<file path="src/rtl/pipeline_hazard_ctrl_if.sv">
// Stage-control bundle between the pipeline stage registers and pipeline_hazard_ctrl.
// PIPELINE_HAZARD_PERF_EN adds the stall/flush performance counter outputs.
interface pipeline_hazard_ctrl_if;
  logic        id_valid_i;
  logic [4:0]  id_rs1_addr_i;
  logic [4:0]  id_rs2_addr_i;
  logic        ex_valid_i;
  logic        ex_mm_re_i;
  logic [4:0]  ex_rd_addr_i;
  logic        ex_redirect_i;
  logic        if_busy_i;
  logic        if_ack_i;
  logic        mem_req_i;
  logic        mem_ack_i;
  logic        stall_if_o;
  logic        stall_id_o;
  logic        stall_ex_o;
  logic        stall_mem_o;
  logic        flush_id_o;
  logic        flush_ex_o;
  logic        flush_wb_o;
  logic        redirect_pending_o;
  logic        bus_err_o;
`ifdef PIPELINE_HAZARD_PERF_EN
  logic [31:0] stall_cycles_o;
  logic [31:0] flush_events_o;

  // Controller side
  modport slave (
    input  id_valid_i, id_rs1_addr_i, id_rs2_addr_i,
    input  ex_valid_i, ex_mm_re_i, ex_rd_addr_i, ex_redirect_i,
    input  if_busy_i, if_ack_i, mem_req_i, mem_ack_i,
    output stall_if_o, stall_id_o, stall_ex_o, stall_mem_o,
    output flush_id_o, flush_ex_o, flush_wb_o,
    output redirect_pending_o, bus_err_o,
    output stall_cycles_o, flush_events_o
  );

  // Pipeline side
  modport master (
    output id_valid_i, id_rs1_addr_i, id_rs2_addr_i,
    output ex_valid_i, ex_mm_re_i, ex_rd_addr_i, ex_redirect_i,
    output if_busy_i, if_ack_i, mem_req_i, mem_ack_i,
    input  stall_if_o, stall_id_o, stall_ex_o, stall_mem_o,
    input  flush_id_o, flush_ex_o, flush_wb_o,
    input  redirect_pending_o, bus_err_o,
    input  stall_cycles_o, flush_events_o
  );
`else
  // Controller side
  modport slave (
    input  id_valid_i, id_rs1_addr_i, id_rs2_addr_i,
    input  ex_valid_i, ex_mm_re_i, ex_rd_addr_i, ex_redirect_i,
    input  if_busy_i, if_ack_i, mem_req_i, mem_ack_i,
    output stall_if_o, stall_id_o, stall_ex_o, stall_mem_o,
    output flush_id_o, flush_ex_o, flush_wb_o,
    output redirect_pending_o, bus_err_o
  );

  // Pipeline side
  modport master (
    output id_valid_i, id_rs1_addr_i, id_rs2_addr_i,
    output ex_valid_i, ex_mm_re_i, ex_rd_addr_i, ex_redirect_i,
    output if_busy_i, if_ack_i, mem_req_i, mem_ack_i,
    input  stall_if_o, stall_id_o, stall_ex_o, stall_mem_o,
    input  flush_id_o, flush_ex_o, flush_wb_o,
    input  redirect_pending_o, bus_err_o
  );
`endif
endinterface

</file>
<file path="src/rtl/pipeline_hazard_ctrl.sv">
// Stall/flush controller for the 5-stage RV64 pipeline: load-use, redirect and data-bus wait.
// Define PIPELINE_HAZARD_PERF_EN to add saturating stall-cycle and flush-event counters.
module pipeline_hazard_ctrl #(
  parameter int unsigned MEM_TIMEOUT = 255,
  parameter int unsigned CNT_W       = 16
) (
  input logic                   clk,
  input logic                   rst_n,
  pipeline_hazard_ctrl_if.slave hz
);

  typedef enum logic [1:0] {
    M_IDLE = 2'd0,
    M_WAIT = 2'd1,
    M_ERR  = 2'd2
  } mem_state_e;

  localparam logic [CNT_W-1:0] TIMEOUT_C = CNT_W'(MEM_TIMEOUT);
  localparam logic [CNT_W-1:0] ONE_C     = CNT_W'(1);

  mem_state_e       mem_state_q, mem_state_d;
  logic [CNT_W-1:0] cnt_q, cnt_d;
  logic             pending_q, pending_d;

  logic mem_stall;
  logic lu_hit;
  logic stall_if, stall_id, stall_ex, stall_mem;
  logic flush_id, flush_ex, flush_wb;

  function automatic logic load_use_hit(
    input logic       id_v,
    input logic [4:0] rs1,
    input logic [4:0] rs2,
    input logic       ex_v,
    input logic       ex_re,
    input logic [4:0] rd
  );
    return ex_v & ex_re & (rd != 5'd0) & id_v & ((rd == rs1) | (rd == rs2));
  endfunction

  // Registered state
  always_ff @(posedge clk or negedge rst_n) begin
    if (!rst_n) begin
      mem_state_q <= M_IDLE;
      cnt_q       <= '0;
      pending_q   <= 1'b0;
    end else begin
      mem_state_q <= mem_state_d;
      cnt_q       <= cnt_d;
      pending_q   <= pending_d;
    end
  end

  // Data-bus wait tracking; the counter holds the number of cycles already waited.
  always_comb begin
    mem_state_d = mem_state_q;
    cnt_d       = cnt_q;
    case (mem_state_q)
      M_IDLE: begin
        if (hz.mem_req_i && !hz.mem_ack_i) begin
          cnt_d       = ONE_C;
          mem_state_d = (TIMEOUT_C == ONE_C) ? M_ERR : M_WAIT;
        end
      end
      M_WAIT: begin
        if (hz.mem_ack_i) begin
          cnt_d       = '0;
          mem_state_d = M_IDLE;
        end else begin
          cnt_d = cnt_q + ONE_C;
          if (cnt_d == TIMEOUT_C) begin
            mem_state_d = M_ERR;
          end
        end
      end
      M_ERR: begin
        mem_state_d = M_ERR;
      end
      default: begin
        mem_state_d = M_IDLE;
        cnt_d       = '0;
      end
    endcase
  end

  assign mem_stall = (hz.mem_req_i && !hz.mem_ack_i) || (mem_state_q == M_ERR);
  assign lu_hit    = load_use_hit(hz.id_valid_i, hz.id_rs1_addr_i, hz.id_rs2_addr_i,
                                  hz.ex_valid_i, hz.ex_mm_re_i, hz.ex_rd_addr_i);

  // Pending clears only when the stale fetch returns while the front end can act on it,
  // so the flush of that instruction is never masked by a data-bus stall.
  always_comb begin
    pending_d = pending_q;
    if (!mem_stall) begin
      if (hz.ex_redirect_i && hz.if_busy_i && !hz.if_ack_i) begin
        pending_d = 1'b1;
      end else if (hz.if_ack_i) begin
        pending_d = 1'b0;
      end
    end
  end

  // Priority: data-bus stall, then redirect, then load-use.
  always_comb begin
    stall_if  = 1'b0;
    stall_id  = 1'b0;
    stall_ex  = 1'b0;
    stall_mem = 1'b0;
    flush_id  = 1'b0;
    flush_ex  = 1'b0;
    flush_wb  = 1'b0;
    if (mem_stall) begin
      stall_if  = 1'b1;
      stall_id  = 1'b1;
      stall_ex  = 1'b1;
      stall_mem = 1'b1;
      flush_wb  = 1'b1;
    end else if (hz.ex_redirect_i) begin
      flush_id = 1'b1;
      flush_ex = 1'b1;
    end else if (lu_hit) begin
      stall_if = 1'b1;
      stall_id = 1'b1;
      flush_ex = 1'b1;
    end
    if (pending_q && !mem_stall) begin
      flush_id = 1'b1;
    end
  end

  assign hz.stall_if_o         = rst_n & stall_if;
  assign hz.stall_id_o         = rst_n & stall_id;
  assign hz.stall_ex_o         = rst_n & stall_ex;
  assign hz.stall_mem_o        = rst_n & stall_mem;
  assign hz.flush_id_o         = rst_n & flush_id;
  assign hz.flush_ex_o         = rst_n & flush_ex;
  assign hz.flush_wb_o         = rst_n & flush_wb;
  assign hz.redirect_pending_o = pending_q;
  assign hz.bus_err_o          = (mem_state_q == M_ERR);

`ifdef PIPELINE_HAZARD_PERF_EN
  function automatic logic [31:0] sat_inc32(input logic [31:0] v);
    return (&v) ? v : v + 32'd1;
  endfunction

  logic [31:0] stall_cycles_q, stall_cycles_d;
  logic [31:0] flush_events_q, flush_events_d;

  always_comb begin
    stall_cycles_d = stall_cycles_q;
    flush_events_d = flush_events_q;
    if (stall_if) begin
      stall_cycles_d = sat_inc32(stall_cycles_q);
    end
    if (flush_ex) begin
      flush_events_d = sat_inc32(flush_events_q);
    end
  end

  always_ff @(posedge clk or negedge rst_n) begin
    if (!rst_n) begin
      stall_cycles_q <= '0;
      flush_events_q <= '0;
    end else begin
      stall_cycles_q <= stall_cycles_d;
      flush_events_q <= flush_events_d;
    end
  end

  assign hz.stall_cycles_o = stall_cycles_q;
  assign hz.flush_events_o = flush_events_q;
`endif

endmodule

</file>
<file path="src/flat_wrapper.sv">
// flat-port wrapper written by rule: the top's interface ports become plain ports
module pipeline_hazard_ctrl_flat 
#(
  parameter int unsigned MEM_TIMEOUT = 255,
  parameter int unsigned CNT_W       = 16
)
  (clk, rst_n, hz_id_valid_i, hz_id_rs1_addr_i, hz_id_rs2_addr_i, hz_ex_valid_i, hz_ex_mm_re_i, hz_ex_rd_addr_i, hz_ex_redirect_i, hz_if_busy_i, hz_if_ack_i, hz_mem_req_i, hz_mem_ack_i, hz_stall_if_o, hz_stall_id_o, hz_stall_ex_o, hz_stall_mem_o, hz_flush_id_o, hz_flush_ex_o, hz_flush_wb_o, hz_redirect_pending_o, hz_bus_err_o);
  pipeline_hazard_ctrl_if hz_i ();
  input logic clk;
  input logic rst_n;
  input wire logic [$bits(hz_i.id_valid_i)-1:0] hz_id_valid_i;
  input wire logic [$bits(hz_i.id_rs1_addr_i)-1:0] hz_id_rs1_addr_i;
  input wire logic [$bits(hz_i.id_rs2_addr_i)-1:0] hz_id_rs2_addr_i;
  input wire logic [$bits(hz_i.ex_valid_i)-1:0] hz_ex_valid_i;
  input wire logic [$bits(hz_i.ex_mm_re_i)-1:0] hz_ex_mm_re_i;
  input wire logic [$bits(hz_i.ex_rd_addr_i)-1:0] hz_ex_rd_addr_i;
  input wire logic [$bits(hz_i.ex_redirect_i)-1:0] hz_ex_redirect_i;
  input wire logic [$bits(hz_i.if_busy_i)-1:0] hz_if_busy_i;
  input wire logic [$bits(hz_i.if_ack_i)-1:0] hz_if_ack_i;
  input wire logic [$bits(hz_i.mem_req_i)-1:0] hz_mem_req_i;
  input wire logic [$bits(hz_i.mem_ack_i)-1:0] hz_mem_ack_i;
  output wire logic [$bits(hz_i.stall_if_o)-1:0] hz_stall_if_o;
  output wire logic [$bits(hz_i.stall_id_o)-1:0] hz_stall_id_o;
  output wire logic [$bits(hz_i.stall_ex_o)-1:0] hz_stall_ex_o;
  output wire logic [$bits(hz_i.stall_mem_o)-1:0] hz_stall_mem_o;
  output wire logic [$bits(hz_i.flush_id_o)-1:0] hz_flush_id_o;
  output wire logic [$bits(hz_i.flush_ex_o)-1:0] hz_flush_ex_o;
  output wire logic [$bits(hz_i.flush_wb_o)-1:0] hz_flush_wb_o;
  output wire logic [$bits(hz_i.redirect_pending_o)-1:0] hz_redirect_pending_o;
  output wire logic [$bits(hz_i.bus_err_o)-1:0] hz_bus_err_o;
  assign hz_i.id_valid_i = hz_id_valid_i;
  assign hz_i.id_rs1_addr_i = hz_id_rs1_addr_i;
  assign hz_i.id_rs2_addr_i = hz_id_rs2_addr_i;
  assign hz_i.ex_valid_i = hz_ex_valid_i;
  assign hz_i.ex_mm_re_i = hz_ex_mm_re_i;
  assign hz_i.ex_rd_addr_i = hz_ex_rd_addr_i;
  assign hz_i.ex_redirect_i = hz_ex_redirect_i;
  assign hz_i.if_busy_i = hz_if_busy_i;
  assign hz_i.if_ack_i = hz_if_ack_i;
  assign hz_i.mem_req_i = hz_mem_req_i;
  assign hz_i.mem_ack_i = hz_mem_ack_i;
  assign hz_stall_if_o = hz_i.stall_if_o;
  assign hz_stall_id_o = hz_i.stall_id_o;
  assign hz_stall_ex_o = hz_i.stall_ex_o;
  assign hz_stall_mem_o = hz_i.stall_mem_o;
  assign hz_flush_id_o = hz_i.flush_id_o;
  assign hz_flush_ex_o = hz_i.flush_ex_o;
  assign hz_flush_wb_o = hz_i.flush_wb_o;
  assign hz_redirect_pending_o = hz_i.redirect_pending_o;
  assign hz_bus_err_o = hz_i.bus_err_o;
  pipeline_hazard_ctrl #(.MEM_TIMEOUT(MEM_TIMEOUT), .CNT_W(CNT_W)) u_core (.clk(clk), .rst_n(rst_n), .hz(hz_i));
endmodule
</file>
<file path="config.mk">
export PLATFORM = asap7
export DESIGN_NAME = pipeline_hazard_ctrl_flat
export DESIGN_NICKNAME = d
export VERILOG_FILES = /design/src/rtl/pipeline_hazard_ctrl_if.sv /design/src/rtl/pipeline_hazard_ctrl.sv /design/src/flat_wrapper.sv
export SDC_FILE = /design/constraint.sdc
export NUM_CORES = 1
export LEC_CHECK = 0
export BUFFER_PORTS_ARGS = -buffer_cell BUFx2_ASAP7_75t_R
export CAP_MARGIN = 20
export CORE_UTILIZATION = 43
export CORNER = WC
export DETAILED_ROUTE_END_ITERATION = 10
export PLACE_DENSITY = 0.66
export REMOVE_ABC_BUFFERS = 1
export SYNTH_ARGS = -nofsm -noshare
export SYNTH_HDL_FRONTEND = slang
export SYNTH_SLANG_ARGS = --single-unit
</file>
<file path="constraint.sdc">
# times in ps, capacitances in fF
create_clock -name clk -period 700 [get_ports clk]
set_input_delay 140 -clock clk [delete_from_list [all_inputs] [get_ports clk]]
set_output_delay 140 -clock clk [all_outputs]
set_load 5 [all_outputs]
</file>
### Word-level counts from Yosys, hierarchy flattened

Index checks and enable logic that the tools add are counted.

| operators by class | value |
|---|---|
| add/sub/neg operators | 1 |
| multiply operators | 0 |
| div/mod/pow operators | 0 |
| order comparisons | 0 |
| equal/unequal tests | 7 |
| shifts and indexed selects | 0 |
| muxes and demuxes | 18 |
| bitwise operators | 11 |
| reductions and logical operators | 14 |

Operators by type and width:

| cell | number |
|---|---|
| $pmux W16 S3 | 1 |
| $mux W16 | 2 |
| $add A16 B1 Y16 const B | 1 |
| $eq A16 B8 Y1 const B | 1 |
| $mux W1 | 11 |
| $eq A5 B5 Y1 | 2 |
| $and A1 B1 Y1 | 8 |
| $mux W2 | 3 |
| $pmux W2 S3 | 1 |
| $reduce_and A2 Y1 | 3 |
| $reduce_bool A5 Y1 | 1 |
| $logic_and A1 B1 Y1 | 4 |
| $logic_not A1 Y1 | 3 |
| $ne A3 B2 Y1 const B | 1 |
| $eq A2 B1 Y1 const B | 1 |
| $eq A2 B2 Y1 const B | 1 |
| $logic_not A2 Y1 | 1 |
| $ne A2 B1 Y1 const B | 1 |
| $not A1 Y1 | 2 |
| $reduce_bool A2 Y1 | 1 |
| $logic_or A1 B1 Y1 | 1 |
| $or A1 B1 Y1 | 1 |

| storage, ports and cells | value |
|---|---|
| register bits | 19 |
| bits in latches | 0 |
| memory bits (writable) | 0 |
| ROM bits | 0 |
| output and inout port bits | 9 |
| memories kept | 0 |

### Logic depth before layout (Yosys ltp)

| depth | value |
|---|---|
| depth after elaboration | 8 |
| mapped depth | 7 |

### Worst setup path before layout

OpenSTA, ideal clock, no wires.

| timing | value |
|---|---|
| path kind | input to output |
| start point | in hz_ex_rd_addr_i[0] |
| end point | out hz_stall_if_o |
| data arrival time | 394.9 ps |
| data required time | 560.0 ps |
| path slack | 165.1 ps |
| stages | 6 |
| buffers on the path | 1 |
| path through | XNOR2x2 -> AND5x1 -> OA21x2 -> AO21x1 -> AND2x2 -> BUFx2 |

| on the way | value |
|---|---|
| word-level cells in the longest chain between the ends | 8 |
| elaborated cells between the ends (all ways) | 11 |
| classes of those cells | eq/ne: 2; mux: 3; bitwise: 5; reduce/logical: 1 |

Ends and longest elaborated chain:

| item | line | RTL |
|---|---|---|
| start, declared | flat_wrapper.sv:16 | `input wire logic [$bits(hz_i.ex_rd_addr_i)-1:0] hz_ex_rd_addr_i;` |
| $reduce_bool A5 Y1 | pipeline_hazard_ctrl.sv:38 | `return ex_v & ex_re & (rd != 5'd0) & id_v & ((rd == rs1) \| (rd == rs2));` |
| $and A1 B1 Y1 (2 in a row) | pipeline_hazard_ctrl.sv:38 |  |
| $and A1 B1 Y1 * | pipeline_hazard_ctrl.sv:38 |  |
| $mux W1 * (3 in a row) | -- |  |
| $and A1 B1 Y1 * | -- |  |
| end, declared | flat_wrapper.sv:22 | `output wire logic [$bits(hz_i.stall_if_o)-1:0] hz_stall_if_o;` |

Every way passes the cells marked *; elsewhere a longest branch is shown, timed or not.

### Final worst setup path

| timing | value |
|---|---|
| start point | reg u_core.mem_state_q[0] |
| end point | out hz_stall_if_o |

| on the way | value |
|---|---|
| word-level cells in the longest chain between the ends | 4 |

Ends and longest elaborated chain:

| item | line | RTL |
|---|---|---|
| start, declared | pipeline_hazard_ctrl.sv:21 | `mem_state_e mem_state_q, mem_state_d;` |
| start signal, assigned | pipeline_hazard_ctrl.sv:48 | `mem_state_q <= mem_state_d;` |
| $eq A2 B2 Y1 | pipeline_hazard_ctrl.sv:86 | `assign mem_stall = (hz.mem_req_i && !hz.mem_ack_i) \|\| (mem_state_q == M_ERR);` |
| $logic_or A1 B1 Y1 | pipeline_hazard_ctrl.sv:86 |  |
| $mux W1 | pipeline_hazard_ctrl.sv:112 | `if (mem_stall) begin` |
| $and A1 B1 Y1 | pipeline_hazard_ctrl.sv:131 | `assign hz.stall_if_o = rst_n & stall_if;` |

Every way passes these cells.

==> out/qor.txt <==
Htree depth = 1
Mapped Avg Cell Area = 0.1334 µm²
Setup_tns = 0 ps
Ys async rst share = 100.0%
Die Width = 8.911 µm
Gr busiest metal = M3
Global routing usage on M2 = 13.56%
Hold Crit Class = in -> async
Share of cells above drive strength 1 = 33.85%
# rows = 25
M3 WL post-DR = 211 µm
Slew Limit Fails = 0
Pint = 27.11 µW
Most used DFF post-synth = DFFASRHQNx1
GRT Overall Usage = 6.689%
Hpwl dp = 321.2 µm
Critical Path AT = 419 ps
Max_cap viols = 0
Routed Antenna Nets = 0
CTS tree = built
# diodes = 0
Leading cell type by number of instances after synthesis = DFFASRHQNx1
Combinational share of power = 20.4%
Critical Path End Type = output port
Flop pwr share = 38.7%
Critical path buffer and inverter count = 2
YS warnings = 1
Leak = 244.8 nW
Grt total ovfl = 0
Crit path top cell by count = AO21x1
Core area = 46.29 µm²
Clk_skew = 8.009 ps
Crit path max-delay cell type = DFFASRHQNx1
Least-Margin Pin Slew = 164.7 ps
Post-CTS Setup Repair Bufs = 0
Yosys top cell area share = 35.06%
Worst-Skew Late Latency = 69 ps
Sink Count = 19
DR vias = 1625
Vias in the first global route = 1550
Crit path kind = reg -> out
Pwr Density = 1611 nW/µm²
Final Hold Viols = 0
Placer congestion estimate = 0.5067
Drt first pass iters = 2
RSZ-0062 raised after global routing = false
Distinct cells, synth = 28
Register bit total from synthesis = 19
CTS root buf = BUFx2
CTS max path bufs = 2
Ports = 34
CTS buffer count = 3
Place WS = 148.4 ps
GR Layer Usage M3 = 13.72%
Synth Instances = 154
Nets@finish = 221
Synth top area cells = DFFASRHQNx1 (35%), XNOR2x2 (7.8%), OR4x1 (7.0%)
Worst Setup Start Kind = flop
Fin crit share = 79.85%
Worst-path cell chain = NAND2x1, INVx1, AO21x1, AO21x1, AND2x2, BUFx2
Grt M4 use = 0.9969%
Starting Density = 44.38%
Fillers = 241
Post-Syn Area = 20.54 µm²
Worst vdd ir = 697.9 µV
Clock Pin Slew Worst Setup and Hold Paths = 55 ps
CP max FO = 6
Worst path required time = 560 ps
FMAX = 1789 MHz
Area leader, netlist = DFFASRHQNx1
Avg WL per Cell = 1.665 µm
WL M4 = 21 µm
WL M2 = 140 µm
Status = finished clean
Sequential fraction of the synthesis area = 35.06%
Die area = 79.41 µm²
Final wirelength = 408 µm
Synth top cells by count = DFFASRHQNx1 (19), INVx1 (18), OR4x1 (14), OAI21x1 (12), BUFx2 (11)
Hold Buf Count CTS = 0
IO buf count = 33
DRC Markers = 0
Family with the most delay on the worst path = flip-flops
Resized cells post-CTS = 0
Vias/cell = 6.633
Global-route wire length before repair = 677 µm
Area Growth Syn to Fin = 19.09%
Switching pwr = 12.07 µW
Final setup vio count = 0
Die Height = 8.911 µm
Clock share of power = 40.8%
Slew HR = 48.53%
DRT iter0 DRCs = 35
Post-layout min period = 558.9 ps
Largest net degree at the start of global routing = 24
Net Sw Frac = 30.61%
Final WS setup = 141.1 ps
CP peak stage delay = 128 ps
-- routing by layer --
layer | up-vias | part of all wire [%]
M3 | 87 | 52
M7 | - | 0
M1 | 607 | -
M6 | 0 | 0
M4 | 37 | 5.1
M2 | 894 | 34
M5 | 0 | 8.6
-- layout by cell type, fill, tap and decap left out, drive strengths merged, types with 5 or more instances in the layout --
cell / instances
OR3: 6
OA21: 10
XNOR2: 12
NAND2: 7
TIEHI: 19
INV: 18
AND3: 5
OAI21: 12
AO21: 7
OR4: 14
DFFASRHQN: 19
BUF: 37
OR5: 5
-- power groups by stage --
stage	combinational [mW]	clock, mW	sequential, mW
floorplan	0.00460	0	0.0157
finish	0.00805	0.0161	0.0153
global route	0.00849	0.0173	0.0153
CTS	0.00807	0.0165	0.0153
global placement	0.00792	0	0.0158
detailed placement	0.00808	0	0.0158
-- final timing paths --
kind / from / end / slack [ps] / depth (start not counted)
worst min register to register: u_core.cnt_q[4] / u_core.cnt_q[4] / 89 / 1
max in group asynchronous: rst_n / u_core.cnt_q[15] / 576 / 1
min in group clk: u_core.cnt_q[4] / u_core.cnt_q[4] / 89 / 1
worst max-delay path: u_core.mem_state_q[0] / hz_stall_if_o / 141 / 6
worst max register to register: u_core.cnt_q[0] / u_core.mem_state_q[1] / 184 / 5
worst min-delay path: rst_n / u_core.cnt_q[4] / 83 / 1
-- state kept, by name (all words and copies together) (netlist names) --
name	count
u_core.cnt_q	16
u_core.hz.redirect_pending_o	1
u_core.mem_state_q	2
-- per-stage QoR --
step                      total power, mW  utilization, %  instances  hold WS [ps]  instance area, µm²
final                             0.03942           52.85        245         82.64               24.47
after global placement            0.02370           51.94        241         89.05               24.04
after global routing              0.04109           52.85        245         84.79               24.47
after floorplan                   0.02034               -        158         85.67               20.18
after CTS                         0.03986           52.85        245         82.14               24.47
after detailed placement          0.02386           51.94        241         91.07               24.04
-- worst register-to-register path: cells and delay by family (launching register included) --
| kind | cells | stage delay (ps) |
|---|---|---|
| AOI/OAI and AO/OA | 1 | 20 |
| xor gates and xnor gates | 1 | 46 |
| and+or+nand+nor | 3 | 279 |
| DFF | 1 | 147 |
-- cell families (layout without fill, tap and decap cells) --
logic type	after synthesis	in the layout	share of synthesized area, %
AND/OR/NAND/NOR	48	48	22.85
XOR/XNOR	12	12	9.510
AO/OA/AOI/OAI	42	42	22.92
other	1	19	0.2129
buffers and inverters	32	55	9.439
flip-flops	19	19	35.06
-- final cells by class --
cell class              count  area, µm²  area share, %
multi-input cells         102      11.36          46.42
flip-flops and latches     19      7.203          29.44
repair buffers             33      2.406          9.833
well taps                  50      1.458          5.959
tie cells                  19     0.8311          3.397
inverters                  18     0.7873          3.218
clock buffers               4     0.4228          1.728
(Power assumes the default switching activity.)
